--- config.mk ---
export PLATFORM = ihp-sg13g2
export DESIGN_NAME = uart_cmd_link
export DESIGN_NICKNAME = d
export VERILOG_FILES = /design/src/rtl/uart_cmd_link.sv
export SDC_FILE = /design/constraint.sdc
export NUM_CORES = 1
export LEC_CHECK = 0
export BUFFER_PORTS_ARGS = -buffer_cell sg13g2_buf_1
export CORE_ASPECT_RATIO = 0.9
export CORE_MARGIN = 24
export CORE_UTILIZATION = 50
export CTS_BUF_LIST = sg13g2_buf_4 sg13g2_buf_8
export DETAILED_ROUTE_END_ITERATION = 16
export PLACE_DENSITY = 0.68
export SETUP_SLACK_MARGIN = 0.2
export SKIP_LAST_GASP = 1
export SYNTH_ARGS = -nofsm -noshare
export SYNTH_HDL_FRONTEND = slang
export SYNTH_SLANG_ARGS = --single-unit
--- constraint.sdc ---
create_clock -name clk -period 3 [get_ports clk]
set_input_delay 0.15 -clock clk [delete_from_list [all_inputs] [get_ports clk]]
set_output_delay 0.15 -clock clk [all_outputs]
set_load 0.03 [all_outputs]
--- src/rtl/uart_cmd_link.sv ---
`default_nettype none
// ============================================================================
// Module      : uart_cmd_link
// Description : UART link to a host. The receiver assembles two consecutive
//               valid bytes into a 16-bit command (first byte high) and flags
//               it with cmd_rdy. The transmitter sends one response byte per
//               accepted send_resp pulse and reports completion on resp_sent.
//               Frame: 1 start (0), 8 data LSB first, 1 stop (1), no parity.
// Ports       : clk, rst_n (async, active-low)
//               RX          serial in from host, idle high, asynchronous
//               TX          serial out to host, idle high
//               cmd[15:0]   assembled command
//               cmd_rdy     cmd holds a complete command (level)
//               clr_cmd_rdy pulse, clears cmd_rdy
//               resp[7:0]   response byte, sampled with send_resp
//               send_resp   pulse, starts a response frame when idle
//               resp_sent   last response frame fully shifted out (level)
// Revision    : 1.0 - initial release
// ============================================================================
module uart_cmd_link #(
    parameter int BAUD_DIV = 1736
) (
    input  logic        clk,
    input  logic        rst_n,
    input  logic        RX,
    output logic        TX,
    output logic [15:0] cmd,
    output logic        cmd_rdy,
    input  logic        clr_cmd_rdy,
    input  logic [7:0]  resp,
    input  logic        send_resp,
    output logic        resp_sent
);

    localparam logic [15:0] c_bit_last  = 16'(BAUD_DIV - 1);
    localparam logic [15:0] c_half_last = 16'((BAUD_DIV / 2) - 1);

    localparam logic [1:0] c_rx_idle  = 2'd0;
    localparam logic [1:0] c_rx_start = 2'd1;
    localparam logic [1:0] c_rx_data  = 2'd2;
    localparam logic [1:0] c_rx_stop  = 2'd3;

    localparam logic c_tx_idle  = 1'b0;
    localparam logic c_tx_shift = 1'b1;

    // ------------------------------------------------------------------------
    // RX synchronizer (preset high so reset looks like an idle line)
    // ------------------------------------------------------------------------
    logic r_rx_meta;
    logic r_rx_sync;

    always_ff @(posedge clk or negedge rst_n) begin
        if (!rst_n) begin
            r_rx_meta <= 1'b1;
            r_rx_sync <= 1'b1;
        end else begin
            r_rx_meta <= RX;
            r_rx_sync <= r_rx_meta;
        end
    end

    // ------------------------------------------------------------------------
    // Receiver FSM
    // ------------------------------------------------------------------------
    logic [1:0]  r_rx_state;
    logic [1:0]  w_rx_state_nxt;
    logic [15:0] r_rx_cnt;
    logic [15:0] w_rx_cnt_nxt;
    logic [2:0]  r_rx_bit_idx;
    logic [7:0]  r_rx_shift;
    logic        w_rx_sample;
    logic        w_rx_stop;
    logic        w_rx_valid;
    logic        w_rx_frame_err;

    always_ff @(posedge clk or negedge rst_n) begin
        if (!rst_n) begin
            r_rx_state <= c_rx_idle;
            r_rx_cnt   <= 16'd0;
        end else begin
            r_rx_state <= w_rx_state_nxt;
            r_rx_cnt   <= w_rx_cnt_nxt;
        end
    end

    always_comb begin
        w_rx_state_nxt = r_rx_state;
        w_rx_cnt_nxt   = r_rx_cnt + 16'd1;
        w_rx_sample    = 1'b0;
        w_rx_stop      = 1'b0;
        case (r_rx_state)
            c_rx_idle: begin
                w_rx_cnt_nxt = 16'd0;
                if (!r_rx_sync) begin
                    w_rx_state_nxt = c_rx_start;
                end
            end
            c_rx_start: begin
                // Mid start bit: a line already back high was a glitch.
                if (r_rx_cnt == c_half_last) begin
                    w_rx_cnt_nxt   = 16'd0;
                    w_rx_state_nxt = r_rx_sync ? c_rx_idle : c_rx_data;
                end
            end
            c_rx_data: begin
                if (r_rx_cnt == c_bit_last) begin
                    w_rx_cnt_nxt = 16'd0;
                    w_rx_sample  = 1'b1;
                    if (r_rx_bit_idx == 3'd7) begin
                        w_rx_state_nxt = c_rx_stop;
                    end
                end
            end
            c_rx_stop: begin
                if (r_rx_cnt == c_bit_last) begin
                    w_rx_cnt_nxt   = 16'd0;
                    w_rx_stop      = 1'b1;
                    w_rx_state_nxt = c_rx_idle;
                end
            end
            default: begin
                w_rx_cnt_nxt   = 16'd0;
                w_rx_state_nxt = c_rx_idle;
            end
        endcase
    end

    assign w_rx_valid     = w_rx_stop & r_rx_sync;
    assign w_rx_frame_err = w_rx_stop & ~r_rx_sync;

    // Data bits arrive LSB first, so shift in from the top.
    always_ff @(posedge clk or negedge rst_n) begin
        if (!rst_n) begin
            r_rx_bit_idx <= 3'd0;
            r_rx_shift   <= 8'd0;
        end else begin
            if (w_rx_sample) begin
                r_rx_bit_idx <= r_rx_bit_idx + 3'd1;
                r_rx_shift   <= {r_rx_sync, r_rx_shift[7:1]};
            end else if (r_rx_state != c_rx_data) begin
                r_rx_bit_idx <= 3'd0;
            end
        end
    end

    // ------------------------------------------------------------------------
    // Command assembly. r_ptr_low=0 means the next byte is the high byte.
    // ------------------------------------------------------------------------
    logic [15:0] r_cmd;
    logic        r_cmd_rdy;
    logic        r_ptr_low;

    always_ff @(posedge clk or negedge rst_n) begin
        if (!rst_n) begin
            r_cmd     <= 16'h0000;
            r_cmd_rdy <= 1'b0;
            r_ptr_low <= 1'b0;
        end else begin
            if (w_rx_frame_err) begin
                r_ptr_low <= 1'b0;
            end else if (w_rx_valid && !r_cmd_rdy) begin
                if (!r_ptr_low) begin
                    r_cmd[15:8] <= r_rx_shift;
                    r_ptr_low   <= 1'b1;
                end else begin
                    r_cmd[7:0]  <= r_rx_shift;
                    r_ptr_low   <= 1'b0;
                end
            end

            // A completed command takes priority over a stale clear.
            if (w_rx_valid && !r_cmd_rdy && r_ptr_low) begin
                r_cmd_rdy <= 1'b1;
            end else if (clr_cmd_rdy) begin
                r_cmd_rdy <= 1'b0;
            end
        end
    end

    assign cmd     = r_cmd;
    assign cmd_rdy = r_cmd_rdy;

    // ------------------------------------------------------------------------
    // Transmitter FSM
    // ------------------------------------------------------------------------
    logic        r_tx_state;
    logic        w_tx_state_nxt;
    logic [15:0] r_tx_cnt;
    logic [15:0] w_tx_cnt_nxt;
    logic [3:0]  r_tx_bits;
    logic [9:0]  r_tx_shift;
    logic        r_resp_sent;
    logic        w_tx_load;
    logic        w_tx_shift_en;
    logic        w_tx_done;

    always_ff @(posedge clk or negedge rst_n) begin
        if (!rst_n) begin
            r_tx_state <= c_tx_idle;
            r_tx_cnt   <= 16'd0;
        end else begin
            r_tx_state <= w_tx_state_nxt;
            r_tx_cnt   <= w_tx_cnt_nxt;
        end
    end

    always_comb begin
        w_tx_state_nxt = r_tx_state;
        w_tx_cnt_nxt   = r_tx_cnt + 16'd1;
        w_tx_load      = 1'b0;
        w_tx_shift_en  = 1'b0;
        w_tx_done      = 1'b0;
        case (r_tx_state)
            c_tx_idle: begin
                w_tx_cnt_nxt = 16'd0;
                if (send_resp) begin
                    w_tx_load      = 1'b1;
                    w_tx_state_nxt = c_tx_shift;
                end
            end
            c_tx_shift: begin
                if (r_tx_cnt == c_bit_last) begin
                    w_tx_cnt_nxt = 16'd0;
                    if (r_tx_bits == 4'd9) begin
                        w_tx_done      = 1'b1;
                        w_tx_state_nxt = c_tx_idle;
                    end else begin
                        w_tx_shift_en = 1'b1;
                    end
                end
            end
            default: begin
                w_tx_cnt_nxt   = 16'd0;
                w_tx_state_nxt = c_tx_idle;
            end
        endcase
    end

    // Ones shift in from the top so TX stays at the idle level afterwards.
    always_ff @(posedge clk or negedge rst_n) begin
        if (!rst_n) begin
            r_tx_shift  <= 10'h3FF;
            r_tx_bits   <= 4'd0;
            r_resp_sent <= 1'b0;
        end else begin
            if (w_tx_load) begin
                r_tx_shift  <= {1'b1, resp, 1'b0};
                r_tx_bits   <= 4'd0;
                r_resp_sent <= 1'b0;
            end else if (w_tx_shift_en) begin
                r_tx_shift <= {1'b1, r_tx_shift[9:1]};
                r_tx_bits  <= r_tx_bits + 4'd1;
            end else if (w_tx_done) begin
                r_tx_shift  <= 10'h3FF;
                r_resp_sent <= 1'b1;
            end
        end
    end

    assign TX        = r_tx_shift[0];
    assign resp_sent = r_resp_sent;

endmodule
`default_nettype wire

Word level (Yosys, flattened, before mapping)
Index checks and enable logic that the tools add are counted.
- bits in registers: 81
- bits of input ports: 13
- output and inout port bits: 19
- add/sub/neg operators: 4
- equal/unequal tests: 15
- muxes and demuxes: 40
- bitwise logic cells: 6
- reductions and logical operators: 15
- operators by type and width (cell ; count):
    $mux 16 ; 3
    $pmux 16 s3 ; 1
    $add 16x1->16 const B ; 2
    $eq 16x11->1 const B ; 2
    $pmux 16 s2 ; 1
    $mux 10 ; 3
    $mux 1 ; 20
    $eq 16x10->1 const B ; 1
    $ne 2x2->1 const B ; 7
    $mux 2 ; 6
    $reduce_bool 2->1 ; 5
    $mux 4 ; 2
    $pmux 2 s4 ; 1
    $mux 3 ; 2
    $reduce_and 3->1 ; 2
    $reduce_and 5->1 ; 1
    $add 4x1->4 const B ; 1
    $eq 2x2->1 const B ; 2
    $eq 4x4->1 const B ; 1
    $not 1->1 ; 4
    $add 3x1->3 const B ; 1
    $eq 3x3->1 const B ; 1
    $reduce_bool 3->1 ; 1
    $and 1x1->1 ; 2
    7 further kinds ; 8

Depth between registers and ports, before layout
Gate-level depths: netlist of the first run.
- depth after elaboration: 7
- depth in mapped cells: 8
- mapped depth without buffers: 5

Worst setup path after synthesis of the first run
OpenSTA, ideal clock, no wires.
- kind: register to register
- start: reg r_rx_cnt[13]
- end: reg r_cmd[0] (netlist: cmd[0])
- library setup time: 0.119 ns
- arrival time: 1.295 ns
- slack: 1.586 ns
- cell stages (with the launch flop): 8
- buffers on the path: 2
- path through: dfrbpq_1 or4_1 nor4_2 nand3_1 buf_4 or4_1 buf_4 mux2_1
- longest elaborated chain between the ends: 6
- RTL lines (element ; RTL line ; text):
    from (decl) ; 67 ; logic [15:0] r_rx_cnt;
    from (signal assigned) ; 82 ; r_rx_cnt <= w_rx_cnt_nxt;
    $eq 16x11->1 (*) ; 115 ; if (r_rx_cnt == c_bit_last) begin
    $mux 1 (*) ; 115 ;
    $mux 1 (*) ; 91 ; case (r_rx_state)
    $and 1x1->1, on equally long branches ; 128, 129 ;
    $logic_and 1x1->1 / $not 1->1 (equally long branches) ; - ;
    $reduce_and 3->1 (no line) (*) ; - ;
    to (signal assigned) ; 166 ; r_cmd[7:0] <= r_rx_shift;
    to (decl) ; 149 ; logic [15:0] r_cmd;
Every way passes the cells marked *; elsewhere a longest branch is shown, timed or not.
A chain may end at the register's enable or synchronous reset.

Worst setup path after layout of the first run
Ends and elaborated chain as after synthesis.

==> results of run 1 <==
## power breakdown
group          total (uW)  switching, uW  internal, uW
combinational         152           78.6          72.9
clock                 659            257           401
sequential           1620           58.8          1560
## worst max-delay path, delay by kind of cell (launching register included)
| family | cells | cell delay [ns] |
|---|---|---|
| multiplexers | 1 | 0.17 |
| buffers and inverters | 1 | 0.18 |
| AND/OR/NAND/NOR | 4 | 1.14 |
| flip-flops | 1 | 0.20 |
## registers in the layout, summed over array words and instances (netlist names)
| name | cells |
|---|---|
| cmd | 16 |
| r_rx_cnt | 16 |
| r_tx_cnt | 16 |
| r_tx_shift | 9 |
| r_rx_shift | 8 |
| r_tx_bits | 4 |
| r_rx_bit_idx | 3 |
| r_rx_state | 2 |
| cmd_rdy | 1 |
| r_ptr_low | 1 |
| r_rx_meta | 1 |
| r_rx_sync | 1 |
| r_tx_state | 1 |
| resp_sent | 1 |
## final cells by class
type | instances | share of cell area [%]
clock buffer | 17 | 5.36
sequential | 80 | 53.6
multi-input combinational | 232 | 34.0
timing repair buffer | 56 | 5.93
inverter | 15 | 1.12
## final timing paths
path,endpoint
min reg2reg,r_rx_sync$_DFF_PN1_
max in group asynchronous,r_tx_cnt[11]$_DFF_PN0_
min in group asynchronous,cmd[5]$_DFFE_PN0P_
max,cmd[0]$_DFFE_PN0P_
min,r_tx_shift[2]$_DFFE_PN1P_
max reg2reg,cmd[0]$_DFFE_PN0P_
## synth_stat cells (4+ instances only)
library cell / instances / area share (%)
o21ai_1: 13 / 1.8
a22oi_1: 10 / 1.6
and2_1: 6 / 0.83
mux2_1: 23 / 6.3
nand3_1: 18 / 2.5
a21oi_1: 4 / 0.55
nand4_1: 13 / 2.1
nor3_1: 8 / 1.1
nor4_1: 9 / 1.5
xor2_1: 24 / 5.3
xnor2_1: 12 / 2.6
nor2_1: 44 / 4.8
buf_1: 8 / 0.88
dfrbpq_1: 80 / 60
inv_1: 15 / 1.2
nand2_1: 30 / 3.3
## routing by layer
layer	vias to the layer above	routed length, um
Metal1	1351	-
Metal2	1159	5180
Metal3	16	4270
Metal4	0	60
Metal5	-	0
## cell families after synthesis
family	share of synthesized area [%]
xor gates and xnor gates	7.93
and+or+nand+nor	19.3
muxes	6.34
buffers and inverters	2.70
AOI/OAI and AO/OA	4.18
DFF	59.5
## through the flow
step,utilization (%),hold slack [ns],instance area [um^2],power [uW],cells
floorplan,-,0.184,6590,1730,338
global placement,53.7,0.186,6870,1770,380
CTS,57.1,0.0268,7320,2450,400
finish,57.1,0.0471,7320,2430,400
detailed placement,53.7,0.189,6870,1780,380
global route,57.1,0.0316,7320,2510,400
==> run metrics, run 1 <==
H-tree depth 4; CTS tree done; Post-DP HPWL 7220 um; fin worst setup slack 1.18 ns; Netlist cell types 27; Root Buffer buf_4; synthesized area roughly 0.0066 mm^2; 1st-pass router iterations 4; clock skew 0.00280 ns; critical path startpoint r_rx_cnt[13]$_DFF_PN0_; vias in the first global route 2657; final setup TNS 0 ns; Filler Cells Inserted 677; chip width around 170 um; Max Fclk 549 MHz; GRT Metal4 Usage 0%; most common cell after layout, fill and taps aside dfrbpq_1; Hold Path Cell Cnt 4; Critical Path Fanout Max 8; crit share post-route approximately three fifths; Mapped Cells 338; DRC marker count from the first detailed-route iteration 99; multi-input gate area in the final layout roughly 0.0025 mm^2; Worst EP required 3.22 ns; DP Worst Slack 1.19 ns; share of layout cells above drive strength 1 roughly 4.5%; DIE HEIGHT around 160 um; DRC violation count after routing 0; number of diodes 0; Max-cap violations 0; startpoint types flop; Avg Inst Size Synth 19.5 um^2; Worst-path clk slew 0.03 ns; cts bufs inserted 17; Sink Count 80; FF+latch area 0.00392 mm^2; Arr. time, crit path 2.04 ns; Final #Nets 415; Routed WL per cell 23.8 um; largest net degree at the start of global routing 17; Main synth FF type dfrbpq_1; post-CTS setup buffers 0; post-DR vias/cell 6.32; Synth Net Count 351; pwr dens 332 mW/mm^2; most frequent CP cell or4_1; failing checks max-fanout violations; most utilized layer in the global route result Metal2; Std-Cell Rows 28; worst vdd ir 2500 uV; worst reg2reg setup slack 1.18 ns; I/O Pins 32; routability congestion estimate 0.481; Clock Tree Buf Depth 2; critical path, cell by cell or4_1 -> nor4_2 -> nand3_1 -> or4_1 -> buf_1 -> mux2_1; min cycle time layout 1.82 ns; GR Util All Layers 5.24%; most frequent cells in the layout 80 x dfrbpq_1, 53 x buf_1, 44 x nor2_1, 30 x nand2_1, 24 x xor2_1; crit-path max cell delay 0.35 ns; endpoints failing setup 0; slowest cell on the critical path nand3_1; Min-Delay Path Class primary input to flop; Hold-fix buffers, CTS 3; R2R depth 6; register area share after synthesis 59.5%; Metal3 Use GR 8.44%; core footprint 0.0128 mm^2; HP Start resp[1]; Worst-Margin Slew 0.552 ns; register bit total from synthesis 80; Post-DRT Antenna Nets 0; unrepaired setup endpoints after global routing no; via count roughly 2500; total grt overflow 0; Initial Util 51.4%; GRT Metal2 Usage 13.1%; leakage power 0.381 uW; first-pass GRT wire length ~16000 um; CP Class flop to flop; relative slew slack 78.0%; CP endpoint kind flop; post-cts resize count 0; Routed WL 9500 um; Worst R2R Start r_rx_cnt[13]$_DFF_PN0_; tapcells inserted 0; Slew Viols, Final 0; clock latency on the worst-skew pair 0.33 ns; initial antenna violation count 0; Port Buf Inserts 31; YS warnings 1; Die Footprint 0.0265 mm^2; max-fanout violation count 1; Final Hold Vio Count 0; Area Growth Syn to Fin 11.1%; status finished with violations
No activity file was read; power rests on OpenSTA's default activity.
==> inputs of run 2 (changes only) <==
==> constraint.sdc (replaced) <==
create_clock -name clk -period 1.8 [get_ports clk]
set_input_delay 0.09 -clock clk [delete_from_list [all_inputs] [get_ports clk]]
set_output_delay 0.09 -clock clk [all_outputs]
set_load 0.03 [all_outputs]
==> run metrics, run 2 (synthesis gave the netlist of run 1 again) <==
status finished with violations; failing checks max-fanout violations; switching power share of the total 16.5% (+0.24 points); Die Footprint 0.0265 mm^2 (unchanged); Min-Delay Path Class primary input to flop; number of diodes 0 (unchanged); pwr dens 544 mW/mm^2 (+64%); Std-Cell Rows 28 (unchanged); CP endpoint kind flop; Critical Path Fanout Max 8 (unchanged); crit share post-route 81.7% (+21 points); via count 2536 (+0.40%); Clock Tree Buf Depth 2 (unchanged); Arr. time, crit path 1.69 ns (-0.35 ns); DIE HEIGHT 157 um (unchanged); Clock power frac 27.1% (about the same); routability congestion estimate 0.484 (+0.58%); cts bufs inserted 17 (unchanged); Sink Count 80 (unchanged); Post-DP HPWL 7540 um (+4.4%); Seq pwr share 66.3% (-0.3 points); max-fanout violation count 1 (unchanged); vias in the first global route 2761 (+3.9%); Final Hold Vio Count 0 (unchanged); GR Util All Layers 5.59% (+0.36 points); DRC violation count after routing 0 (unchanged); Worst-Margin Slew 0.485 ns (-0.0672 ns); Worst EP required 2.02 ns (-1.20 ns); relative slew slack 80.7% (+2.7 points); endpoints failing setup 0 (unchanged); total grt overflow 0 (unchanged); Max Fclk 680 MHz (+24%); Routed WL 10300 um (+7.9%); first-pass GRT wire length 17000 um (+8.7%); DR WL Metal3 4450 um (+4.3%); Routed WL per cell 24.7 um (+3.8%); I/O Pins 32 (unchanged); unrepaired setup endpoints after global routing no; initial antenna violation count 0 (unchanged); Port Buf Inserts 31 (unchanged); Worst-path clk slew 0.03 ns (about the same); CP Class flop to flop; Pint 3400 uW (+67%); clock skew 0.00470 ns (+0.00190 ns); DRT Metal2 WL 5780 um (+12%); H-tree depth 4 (unchanged); leakage power 0.371 uW (-2.7%); 1st-pass router iterations 4 (unchanged); post-DR vias/cell 6.10 (-3.5%); most frequent cells in the layout 80 x dfrbpq_1, 63 x buf_1, 44 x nor2_1, 30 x nand2_1, 24 x xor2_1; switching pwr 672 uW (+70%); Total Power 4070 uW (+68%); Area Growth Syn to Fin 13.7%; most common cell after layout, fill and taps aside dfrbpq_1; share of layout cells above drive strength 1 5.05% (+0.55 points); Root Buffer buf_4; clock latency on the worst-skew pair 0.33 ns (about the same); Filler Cells Inserted 669 (-1.2%); Top Layer Used Metal4; worst vdd ir 7870 uV (+210%); DR WL Metal4 28 um (-53%); Max-cap violations 0 (unchanged); tapcells inserted 0 (unchanged); chip width 169 um (unchanged); core footprint 0.0128 mm^2 (unchanged); Final #Nets 431 (+3.9%); Slew Viols, Final 0 (unchanged); final setup TNS 0 ns (unchanged); min cycle time layout 1.47 ns (-0.350 ns); DRC marker count from the first detailed-route iteration 157 (+59%); largest net degree at the start of global routing 17 (unchanged); Post-DRT Antenna Nets 0 (unchanged); CTS tree done; Initial Util 51.4% (unchanged); startpoint types flop; Combinational Power Share 6.6% (+0.4 points)
run 2: cell count changes in the layout (fill, tap and decap cells not counted), sizes merged:
| cell | delta |
|---|---|
| dlygate4sd3 | +4 |
| buf | +12 |
run 2: per-stage QoR:
step           area, um^2  utilization [%]  cells  setup slack [ns]  hold slack [ns]
2_1_floorplan        6590                -    338             0.386            0.141
3_3_place_gp         6930             54.1    387             0.331            0.185
3_5_place_dp         6930             54.1    387             0.274            0.195
4_1_cts              7430             58.1    411             0.227          0.00997
5_1_grt              7490             58.5    416             0.210          0.00149
6_report             7490             58.5    416             0.329          0.00974
run 2: path summary, 6_finish.rpt:
check,from,end,slack (ns),cells after the start
min in group asynchronous,rst_n,cmd[6]$_DFFE_PN0P_,0.18,2
max in group asynchronous,rst_n,r_tx_cnt[1]$_DFF_PN0_,1.28,3
setup reg to reg,r_rx_cnt[13]$_DFF_PN0_,cmd[6]$_DFFE_PN0P_,0.33,6
setup / recovery,r_rx_cnt[13]$_DFF_PN0_,cmd[6]$_DFFE_PN0P_,0.33,6
hold reg to reg,r_rx_meta$_DFF_PN1_,r_rx_sync$_DFF_PN1_,0.20,0
hold / removal,resp[3],r_tx_shift[4]$_DFFE_PN1P_,0.01,4
run 2: cell type report:
cell class | count | area [um^2] | share of cell area [%]
multi-input cells | 232 | 2500 | 33.4
clock buffers | 17 | 392 | 5.23
repair buffers | 72 | 595 | 7.95
inverters | 15 | 81.6 | 1.09
flip-flops and latches | 80 | 3920 | 52.3
run 2: what timing repair did:
action / CTS / global route
hold buffers: 7 / 0
gates resized for setup: 0 / 1
endpoints found under the hold margin: 7 / 0
setup buffers: 0 / 5
endpoints found under the setup margin: 0 / 16
run 2: per-layer routing:
metal	global-route usage, %	vias up
Metal5	0	-
Metal4	0	0
Metal3	8.65	10
Metal2	14.4	1144
Metal1	-	1382
run 2: critical path, cell delays in order, from the launching register on:
cell and delay [ns]:
dfrbpq_1 0.20, or4_1 0.23, nor4_2 0.15, nand3_1 0.17
or4_1 0.24, buf_1 0.19, mux2_1 0.18
run 2: power groups by stage:
stage	logic [uW]	registers [uW]	clock network [uW]
floorplan	183	2700	0
global placement	244	2720	0
detailed placement	251	2720	0
CTS	261	2700	1130
global route	304	2720	1190
finish	270	2700	1100
==> inputs of run 3 (changes only) <==
--- a/config.mk
+++ b/config.mk
@@ -11,7 +11,7 @@
 export CORE_UTILIZATION = 50
 export CTS_BUF_LIST = sg13g2_buf_4 sg13g2_buf_8
 export DETAILED_ROUTE_END_ITERATION = 16
-export PLACE_DENSITY = 0.68
+export PLACE_DENSITY = 0.71
 export SETUP_SLACK_MARGIN = 0.2
 export SKIP_LAST_GASP = 1
 export SYNTH_ARGS = -nofsm -noshare
==> constraint.sdc (replaced) <==
create_clock -name clk -period 1.25 [get_ports clk]
set_input_delay 0.0625 -clock clk [delete_from_list [all_inputs] [get_ports clk]]
set_output_delay 0.0625 -clock clk [all_outputs]
set_load 0.03 [all_outputs]
==> run metrics, run 3 (synthesis gave the netlist of run 1 again) <==
status finished with violations; failing checks max-fanout violations, negative setup slack; largest net degree at the start of global routing 17 (unchanged); Max-cap violations 0 (unchanged); Worst-path clk slew 0.04 ns (about the same); Arr. time, crit path 1.48 ns (-0.21 ns); number of diodes 0 (unchanged); startpoint types flop; Sink Count 80 (unchanged); switching pwr 1080 uW (+61%); Worst-Margin Slew 0.310 ns (-0.175 ns); Initial Util 51.4% (unchanged); switching power share of the total 17.7% (+1.2 points); vias in the first global route 2957 (+7.1%); routability congestion estimate 0.497 (+2.6%); Pint 5020 uW (+48%); Clock power frac 27.8% (+0.7 points); endpoints failing setup 17 (+17); Final Hold Vio Count 0 (unchanged); DRC marker count from the first detailed-route iteration 166 (+5.7%); Critical Path Fanout Max 6 (-2); GR Util All Layers 6.00% (+0.41 points); Metal3 Use GR 9.45% (+0.80 points); relative slew slack 87.6% (+7.0 points); final hold slack 0.132 ns (+0.122 ns); Final #Nets 487 (+13%); CP endpoint kind flop; fin worst setup slack -0.0187 ns (-0.348 ns); total grt overflow 0 (unchanged); most frequent cells in the layout 94 x buf_1, 67 x dfrbpq_1, 32 x nor2_1, 30 x inv_1, 28 x nand2_1; Clock Tree Buf Depth 2 (unchanged); I/O Pins 32 (unchanged); CTS tree done; Die Footprint 0.0265 mm^2 (unchanged); Routed WL per cell 22.9 um (-7.2%); Std-Cell Rows 28 (unchanged); Max Fclk 788 MHz (+16%); first-pass GRT wire length 18000 um (+5.8%); share of layout cells above drive strength 1 17.0% (+12 points); DRC violation count after routing 0 (unchanged); Filler Cells Inserted 613 (-8.4%); Routed WL 11100 um (+8.6%); Post-DRT Antenna Nets 0 (unchanged); DIE HEIGHT 157 um (unchanged); clock latency on the worst-skew pair 0.34 ns (about the same); GRT Metal4 Usage 0% (unchanged); worst vdd ir 16200 uV (+110%); GRT Metal2 Usage 15.3% (+0.83 points); initial antenna violation count 0 (unchanged); most common cell after layout, fill and taps aside buf_1; CP Class flop to flop; leakage power 0.332 uW (-11%); crit share post-route 101% (+20 points); Slew Viols, Final 0 (unchanged); 1st-pass router iterations 4 (unchanged); pwr dens 731 mW/mm^2 (+34%); max-fanout violation count 1 (unchanged); H-tree depth 4 (unchanged); core footprint 0.0128 mm^2 (unchanged); min cycle time layout 1.27 ns (-0.202 ns); tapcells inserted 0 (unchanged); Root Buffer buf_4; clock skew 0.00713 ns (+0.00243 ns); Port Buf Inserts 31 (unchanged); Combinational Power Share 8.8% (+2.2 points); unrepaired setup endpoints after global routing yes; Post-DP HPWL 7740 um (+2.7%); cts bufs inserted 17 (unchanged); DP Cell Count 417 (+7.8%); post-DR vias/cell 5.85 (-4.0%); Seq pwr share 63.4% (-2.9 points); most utilized layer in the global route result Metal2; via count 2851 (+12%); chip width 169 um (unchanged); Worst EP required 1.47 ns (-0.55 ns); Post-Layout Cell Count 487 (+17%); Area Growth Syn to Fin 26.8%; Min-Delay Path Class primary input to asynchronous set/reset pin
run 3: final cells by class:
type | count | area [um^2] | area share (%)
clock buffers | 17 | 392 | 4.69
clock inverters | 15 | 81.6 | 0.978
inverters | 15 | 81.6 | 0.978
multi-input cells | 232 | 2660 | 31.8
flip-flops and latches | 80 | 3940 | 47.2
repair buffers | 128 | 1190 | 14.3
run 3: path summary, 6_finish.rpt:
| kind | cells after the start | to | slack, ns | startpoint |
|---|---|---|---|---|
| setup / recovery | 6 | cmd[5]$_DFFE_PN0P_ | -0.02 | r_rx_cnt[12]$_DFF_PN0_ |
| hold / removal | 2 | cmd[14]$_DFFE_PN0P_ | 0.13 | rst_n |
| setup reg to reg | 6 | cmd[5]$_DFFE_PN0P_ | -0.02 | r_rx_cnt[12]$_DFF_PN0_ |
| hold reg to reg | 0 | r_rx_sync$_DFF_PN1_ | 0.19 | r_rx_meta$_DFF_PN1_ |
| max in group asynchronous | 3 | r_tx_cnt[5]$_DFF_PN0_ | 0.81 | rst_n |
| min in group clk | 0 | r_rx_sync$_DFF_PN1_ | 0.19 | r_rx_meta$_DFF_PN1_ |
run 3: what timing repair did:
item | in CTS | in global routing
setup buffers | 17 | 10
hold endpoints to repair | 13 | 0
endpoints found under the setup margin | 66 | 70
pin swaps | 26 | 30
resized for setup | 26 | 24
hold buffers | 11 | 0
run 3: per-stage QoR:
| step | TNS, ns | instance area [um^2] | power [uW] | worst slack, ns | util (%) |
|---|---|---|---|---|---|
| 6_report | -0.127 | 8350 | 6100 | -0.0187 | 65.2 |
| 5_1_grt | -2.84 | 8350 | 6330 | -0.111 | 65.2 |
| 4_1_cts | 0 | 8180 | 6090 | 0.00597 | 63.9 |
| 3_5_place_dp | -0.0958 | 7270 | 4330 | -0.0254 | 56.8 |
| 3_3_place_gp | 0 | 7270 | 4310 | 0.0227 | 56.8 |
| 2_1_floorplan | -0.680 | 6730 | 4180 | -0.0830 | - |
run 3: worst max-delay path: stages, from the launching register on:
cell	delay [ns]
dfrbpq_1	0.18
or4_1	0.22
nor4_2	0.13
nand3_1	0.15
or4_1	0.21
buf_4	0.11
mux2_1	0.14
run 3: power groups by stage:
stage / clock network (uW) / registers [uW] / logic (uW)
floorplan: 0 / 3890 / 288
finish: 1700 / 3870 / 537
global route: 1830 / 3890 / 608
detailed placement: 0 / 3900 / 432
CTS: 1720 / 3860 / 514
global placement: 0 / 3900 / 418
run 3: layer usage:
layer / share of wire [%] / routed length, um / up-vias
Metal1: - / - / 1513
Metal2: 54 / 6050 / 1266
Metal3: 43 / 4780 / 72
Metal4: 2.8 / 315 / 0
Metal5: 0 / 0 / -
